`src/rtl/parking_timer.sv`:
```
// Saturating up-counter with clear, load and a terminal-count flag.
module parking_timer #(
    parameter int W = 8
) (
    input  logic         clk,
    input  logic         reset,
    input  logic         clr_i,
    input  logic         load_i,
    input  logic [W-1:0] load_val_i,
    input  logic         en_i,
    input  logic [W-1:0] term_i,
    output logic         tc_o
);

    logic [W-1:0] cnt_q, cnt_d;

    // Counting stops at the terminal value, so the counter never wraps.
    always_comb begin
        cnt_d = cnt_q;
        if (clr_i) begin
            cnt_d = '0;
        end else if (load_i) begin
            cnt_d = load_val_i;
        end else if (en_i && (cnt_q < term_i)) begin
            cnt_d = cnt_q + W'(1);
        end
    end

    always_ff @(posedge clk) begin
        if (reset) begin
            cnt_q <= '0;
        end else begin
            cnt_q <= cnt_d;
        end
    end

    assign tc_o = (cnt_q >= term_i);

endmodule

```
`config.mk`:
```
export PLATFORM = ihp-sg13g2
export DESIGN_NAME = parking_timer
export DESIGN_NICKNAME = d
export VERILOG_FILES = /design/src/rtl/parking_timer.sv
export SDC_FILE = /design/constraint.sdc
export NUM_CORES = 1
export LEC_CHECK = 0
export BUFFER_PORTS_ARGS = -buffer_cell sg13g2_buf_2
export CAP_MARGIN = 20
export CORE_AREA = 20 20 83 86
export CTS_CLUSTER_DIAMETER = 120
export DETAILED_ROUTE_END_ITERATION = 16
export DIE_AREA = 0 0 103 106
export GPL_TIMING_DRIVEN = 0
export HOLD_SLACK_MARGIN = 0.05
export PLACE_DENSITY = 0.51
export SETUP_SLACK_MARGIN = 0.2
export SYNTH_ARGS = -nofsm -noshare
export SYNTH_HDL_FRONTEND = slang
export SYNTH_SLANG_ARGS = --single-unit
export TNS_END_PERCENT = 1
```
`constraint.sdc`:
```
create_clock -name clk -period 3.2 [get_ports clk]
set_input_delay 0 -clock clk [delete_from_list [all_inputs] [get_ports clk]]
set_output_delay 0 -clock clk [all_outputs]
set_load 0.02 [all_outputs]
```
==> impl_metrics.py, run 1 <==
metrics = {
    "worst_hold_path": {
        "hold_path.class": "input port to flip-flop",
    },
    "sta": {
        "fmax_mhz": 739.4,
        "maxSlewViolCount": 0,
        "hold_viol_final": 0,
        "grt_setup_unrepaired": "no",
        "finalSetupTns_ns": 0,
        "relSlewSlack": 0.8810,
        "period_share": 0.4226,
        "finalWorstSetupSlack_ns": 1.848,
        "fin_skew_ns": 0.003680,
        "fin_crit_ns": 1.352,
        "setup_viol": 0,
        "drv_fanout": 0,
        "tightest_slew_ns": 0.2984,
    },
    "die": {
        "floorplan.initialDensity": 0.3067,
        "tap_cells": 0,
        "die_h_um": 106,
        "rows": 16,
        "io_pins": 22,
        "dieArea_mm2": 0.01092,
        "die_w_um": 103,
        "coreArea_mm2": 0.003774,
    },
    "power": {
        "peakVddDrop_uv": 882.8,
        "powerDensity_mw_per_mm2": 146.6,
        "seq_power_share": 0.648,
        "switchingPower_mw": 0.04216,
        "power.share.clock": 0.188,
        "internal-power_mw": 0.1772,
        "switching_share": 0.1921,
        "combPwrFrac": 0.164,
        "leakagePower_nw": 145.6,
        "power_mw": 0.2195,
    },
    "synthesis": {
        "syn_inst": 86,
        "synthTopCellsByArea": "dfrbpq_1, or4_1, o21ai_1, nand2b_1, and4_1",
        "ys_warn_count": 1,
        "syn-mean-instance-area_um2": 13.46,
        "synth_common_cells": "o21ai_1, nand2b_1, inv_1, dfrbpq_1, nor2_1",
        "synth_area_mm2": 0.001158,
        "synth.top_cell.area_share": 0.3386,
        "synth-seq-area-share": 0.3386,
        "synth-main-ff-cell": "dfrbpq_1",
        "synth_cell_types": 23,
        "synth_area_leader_cell": "dfrbpq_1",
        "yosysMostFrequentCell": "o21ai_1",
        "ys_seq_elements": 8,
    },
    "setup_path": {
        "worstPathArrival_ns": 1.39,
        "cp.required_ns": 3.23,
        "crit_path_start_kind": "flip-flop",
        "worstSetupPathType": "flip-flop to flip-flop",
        "endpoint_kind": "flip-flop",
        "cp_max_fo": 8,
    },
    "run_status": {
        "status": "complete, no violations",
    },
    "layout": {
        "fin_area_mm2": 0.001497,
        "top_regs": "cnt_q: 8 flops",
        "area_growth_syn_to_layout_pct": 29.31,
        "antennaDiodeCount": 0,
        "layout-drive-gt1-share": 0.2358,
        "seqCellArea_um2": 391.9,
        "largest-register": "cnt_q",
        "fillers": 259,
        "multi_input_comb_area_um2": 658.6,
        "nNetsFinal": 146,
        "largest_register_ffs": 8,
    },
    "clock_tree": {
        "cts_root_buf": "buf_2",
        "path_clk_slew_ns": 0.05,
        "clkSinkCount": 8,
        "cts_resized": 0,
        "ctsHtreeMaxLevel": 1,
        "cts_max_path_buffers": 2,
        "cts_tree": "done",
        "cts_made_buffers": 3,
        "clock_latency_ns": 0.15,
    },
    "global_routing": {
        "grt_pass1_wl_mm": 4.104,
        "grt_pass1_vias": 717,
        "antenna_found_initial": 0,
        "grt_overflow": 0,
        "grt_usage": 0.03535,
        "grt_start_max_net_pins": 9,
    },
    "placed_design": {
        "place_area_mm2": 0.001421,
        "preCtsSetupSlack_ns": 1.840,
        "dp_hpwl_mm": 2.162,
        "gp_congestion": 0.4830,
        "io_buffers": 21,
    },
    "drt": {
        "drt-total-wl_mm": 2.597,
        "antenna_left": 0,
        "vias": 656,
        "wl_metal4_um": 20,
        "dr_wl_metal3_mm": 1.197,
        "wl_per_cell_um": 21.11,
        "drtIter0Drc": 32,
        "drc": 0,
        "dr.pass1.iters": 4,
        "wl_metal2_mm": 1.379,
        "vias_per_cell": 5.333,
    },
    "run": {
        "maxCapViolCount": 0,
    },
}
[power by group through the flow]
stage	Combinational, mW	Sequential (mW)	Clock (mW)
CTS	0.0361	0.142	0.0438
finish	0.0360	0.142	0.0413
global route	0.0404	0.142	0.0474
global placement	0.0325	0.144	0
detailed placement	0.0338	0.144	0
floorplan	0.0194	0.144	0
[cells by family (layout without fill, tap and decap cells)]
logic type,after synthesis,count (layout),synth area share
and+or+nand+nor,43,43,0.3919
AOI/OAI and AO/OA,19,19,0.1645
buffers and inverters,14,44,0.08621
DFF,8,8,0.3386
other,1,8,0.006270
xor gates and xnor gates,1,1,0.01254
[path summary, 6_finish.rpt]
path,endpoint,depth (start not counted),startpoint,slack [ns]
worst max register to register,cnt_q[6],8,cnt_q[2],1.85
worst min-delay path,cnt_q[5],3,load_val_i[5],0.08
worst max-delay path,cnt_q[6],8,cnt_q[2],1.85
worst min register to register,cnt_q[7],2,cnt_q[7],0.38
[cell type report]
cell class / count / area share
Sequential cell: 8 / 0.2618
Timing Repair Buffer: 27 / 0.1745
Multi-Input combinational cell: 63 / 0.4400
Tie cell: 8 / 0.03879
Inverter: 11 / 0.04727
Clock buffer: 3 / 0.01818
Buffer: 3 / 0.01939
[through the flow]
stage          utilization  cells  hold slack [ns]
2_1_floorplan            -     93           0.1099
3_3_place_gp        0.3707    114           0.1799
3_5_place_dp        0.3764    117           0.1840
4_1_cts             0.3966    123          0.07314
5_1_grt             0.3966    123          0.07563
6_report            0.3966    123          0.08229
[cells in the final DEF (no fill, tap or decap), types with 2 or more instances in the layout]
| master | count |
|---|---|
| dlygate4sd3_1 | 3 |
| nand3_1 | 2 |
| nand2_1 | 2 |
| tiehi | 8 |
| nor2_1 | 8 |
| inv_4 | 2 |
| o21ai_1 | 11 |
| buf_2 | 24 |
| buf_1 | 5 |
| inv_1 | 9 |
| a21oi_1 | 4 |
| a221oi_1 | 3 |
| nor2b_1 | 2 |
| dfrbpq_1 | 8 |
| nor3_1 | 2 |
| or4_1 | 7 |
| nand2b_1 | 10 |
| and4_1 | 6 |
[per-layer routing]
layer | share of wire | global-route usage
Metal5 | 0 | 0
Metal4 | 0.0077 | 0
Metal3 | 0.46 | 0.06287
Metal2 | 0.53 | 0.08092
[critical path: stages, from the launching register on]
cell and delay, ns:
dfrbpq_1 0.23, inv_4 0.05, a221oi_1 0.14, a221oi_1 0.12, o21ai_1 0.13, buf_4 0.11, buf_1 0.16, or4_1 0.14
and4_1 0.15
[repair_timing]
item | CTS | global route
hold buffers | 3 | 0
setup buffers | 0 | 0
endpoints found under the hold margin | 2 | 0
Note: power is estimated with default switching activity, not from simulation.
==> run 2, diff against run 1 <==
--- a/config.mk
+++ b/config.mk
@@ -5,6 +5,7 @@
 export SDC_FILE = /design/constraint.sdc
 export NUM_CORES = 1
 export LEC_CHECK = 0
+export ABC_AREA = 1
 export BUFFER_PORTS_ARGS = -buffer_cell sg13g2_buf_2
 export CAP_MARGIN = 20
 export CORE_AREA = 20 20 83 86
@@ -13,7 +14,7 @@
 export DIE_AREA = 0 0 103 106
 export GPL_TIMING_DRIVEN = 0
 export HOLD_SLACK_MARGIN = 0.05
-export PLACE_DENSITY = 0.51
+export PLACE_DENSITY = 0.53
 export SETUP_SLACK_MARGIN = 0.2
 export SYNTH_ARGS = -nofsm -noshare
 export SYNTH_HDL_FRONTEND = slang
==> constraint.sdc (replaced) <==
create_clock -name clk -period 1.4 [get_ports clk]
set_input_delay 0 -clock clk [delete_from_list [all_inputs] [get_ports clk]]
set_output_delay 0 -clock clk [all_outputs]
set_load 0.02 [all_outputs]
==> impl_metrics.py, run 2 <==
metrics = {
    "run_status": {
        "status": "complete, no violations",
    },
    "setup_path": {
        "slowest_delay_ns": 0.21,
        "cpMaxStageDelayCell": "dfrbpq_2",
        "crit_path_start_kind": "flip-flop",
        "worstPathArrival_ns": 1.29,
        "cp_cell_sequence": "nand2_2 > nand3_1 > nand2_2 > nand2_2 > nand2_2 > nand2_2 > nand2_2 > nand2_2 > nand2_2 > nand2_2 > nand2_2 > nand2_2 > buf_8 > nand2_2 > nand2_2 > nor2b_1",
        "crit_path_frequent_cell": "nand2_2",
        "cp.required_ns": 1.43,
        "cp_top_family": "simple AND/OR/NAND/NOR gates",
        "cp_max_fo": 7,
        "endpoint_kind": "flip-flop",
        "worst-path-stages": 16,
        "worstSetupPathType": "flip-flop to flip-flop",
        "crit_buf_inv": 1,
        "reg2reg_depth": 16,
    },
    "worst_hold_path": {
        "holdPathStages": 4,
        "hold_path.class": "input port to flip-flop",
    },
    "synthesis": {
        "synth_common_cells": "nand2_1, inv_1, nand2_2, nand3_1",
        "syn-mean-instance-area_um2": 11.62,
        "synth_cell_types": 17,
        "ys_seq_elements": 8,
        "synth.top_cell.area_share": 0.3181,
        "synth_area_leader_cell": "dfrbpq_1",
        "syn_inst": 106,
        "synthTopCellsByArea": "dfrbpq_1, nand2_1, nand2_2, nand3_1, nand2b_1",
        "synth_area_mm2": 0.001232,
        "synth-main-ff-cell": "dfrbpq_1",
        "yosysMostFrequentCell": "nand2_1",
        "synth-seq-area-share": 0.3181,
        "ys_warn_count": 1,
    },
    "drt": {
        "vias": 743,
        "antenna_left": 0,
        "dr.pass1.iters": 4,
        "wl_per_cell_um": 18.59,
        "vias_per_cell": 4.825,
        "drt-total-wl_mm": 2.863,
        "drc": 0,
        "drtIter0Drc": 33,
    },
    "global_routing": {
        "grt_usage": 0.03632,
        "antenna_found_initial": 0,
        "grt_pass1_vias": 774,
        "grt_start_max_net_pins": 9,
        "grt_pass1_wl_mm": 4.356,
        "grt_overflow": 0,
    },
    "layout": {
        "final_cell_mix": "buf_2, nand2_2, buf_1",
        "final_cells": 154,
        "antennaDiodeCount": 0,
        "nNetsFinal": 177,
        "final_util": 0.4490,
        "largest_register_ffs": 8,
        "largest-register": "cnt_q",
        "layout-drive-gt1-share": 0.3312,
        "top_regs": "cnt_q: 8 flops",
        "final_common_cell": "buf_2",
        "area_growth_syn_to_layout_pct": 37.56,
    },
    "clock_tree": {
        "ctsHtreeMaxLevel": 1,
        "cts_made_buffers": 3,
        "cts_root_buf": "buf_2",
        "cts_max_path_buffers": 2,
        "path_clk_slew_ns": 0.05,
        "cts_tree": "done",
        "clkSinkCount": 8,
        "clock_latency_ns": 0.15,
    },
    "power": {
        "powerDensity_mw_per_mm2": 319.7,
        "leakagePower_nw": 135.7,
        "peakVddDrop_uv": 3727,
    },
    "sta": {
        "hold_viol_final": 0,
        "maxSlewViolCount": 0,
        "drv_fanout": 0,
        "fin_skew_ns": 0.003379,
        "grt_setup_unrepaired": "yes",
        "finalSetupTns_ns": 0,
        "relSlewSlack": 0.9134,
        "fin_crit_ns": 1.255,
        "tightest_slew_ns": 0.2171,
        "fmax_mhz": 796.9,
        "setup_viol": 0,
        "period_share": 0.8963,
        "timing.hold.ws_ns": 0.08543,
    },
    "run": {
        "maxCapViolCount": 0,
    },
    "placed_design": {
        "placed_cells": 137,
        "gp_congestion": 0.4726,
        "io_buffers": 21,
        "dp_hpwl_mm": 2.181,
    },
    "die": {
        "tap_cells": 0,
        "coreArea_mm2": 0.003774,
        "io_pins": 22,
        "dieArea_mm2": 0.01092,
        "floorplan.initialDensity": 0.3264,
        "rows": 16,
        "die_h_um": 106,
        "die_w_um": 103,
    },
}
-- run 2: cell count changes after synthesis, sizes merged, moves of 4 or more --
cell	delta
and4	-6
nand2	+28
nand3	+7
o21ai	-5
or4	-7
xnor2	+4
-- run 2: worst paths after layout --
path	start	to	slack, ns
hold / removal	clr_i	cnt_q[5]	0.09
hold reg to reg	cnt_q[1]	cnt_q[1]	0.34
setup reg to reg	cnt_q[1]	cnt_q[4]	0.15
setup / recovery	cnt_q[1]	cnt_q[4]	0.15
-- run 2: repair_timing --
action | CTS | global route
pin swaps | 3 | 4
setup buffers | 12 | 2
endpoints found under the setup margin | 8 | 9
resized for setup | 11 | 5
hold buffers | 0 | 0
-- run 2: tightest hold or removal path, cell delays in order --
cell,delay (ns)
buf_2,0.05
nor2_1,0.08
nand2_1,0.06
nor2b_1,0.03
-- run 2: kinds of logic after synthesis --
| group | share of synthesized area |
|---|---|
| AO/OA/AOI/OAI | 0.1222 |
| XOR/XNOR | 0.05892 |
| buffers and inverters | 0.07070 |
| flip-flops | 0.3181 |
| other | 0.005892 |
| AND/OR/NAND/NOR | 0.4242 |
-- run 2: layout make-up --
type                       instances  area, um^2
multi-input combinational         82       787.4
inverter                          13       72.58
fill                             254        2079
clock buffer                       3       27.22
tie                                8       58.06
sequential                         8       397.4
buffer                             2       14.52
timing repair buffer              38       337.5
-- run 2: report_power, final --
| group | switching [mW] | internal (mW) |
|---|---|---|
| logic | 0.0614 | 0.0598 |
| registers | 0.00549 | 0.322 |
| clock network | 0.0506 | 0.0424 |
-- run 2: metal layers --
layer   wire [um]  GRT usage  vias to the layer above  share of wire
Metal1          -          -                      431              -
Metal2       1842     0.1021                      303           0.64
Metal3        999    0.05102                        9           0.35
Metal4         21          0                        0         0.0073
Metal5          0          0                        -              0
-- run 2: through the flow --
stage	worst slack [ns]	area, um^2	power (mW)
floorplan	0.2978	1283	0.3922
detailed placement	-0.05704	1495	0.4285
CTS	0.1808	1662	0.5373
finish	0.1451	1695	0.5417
global placement	0.09714	1473	0.4246
global route	0.03540	1695	0.5660
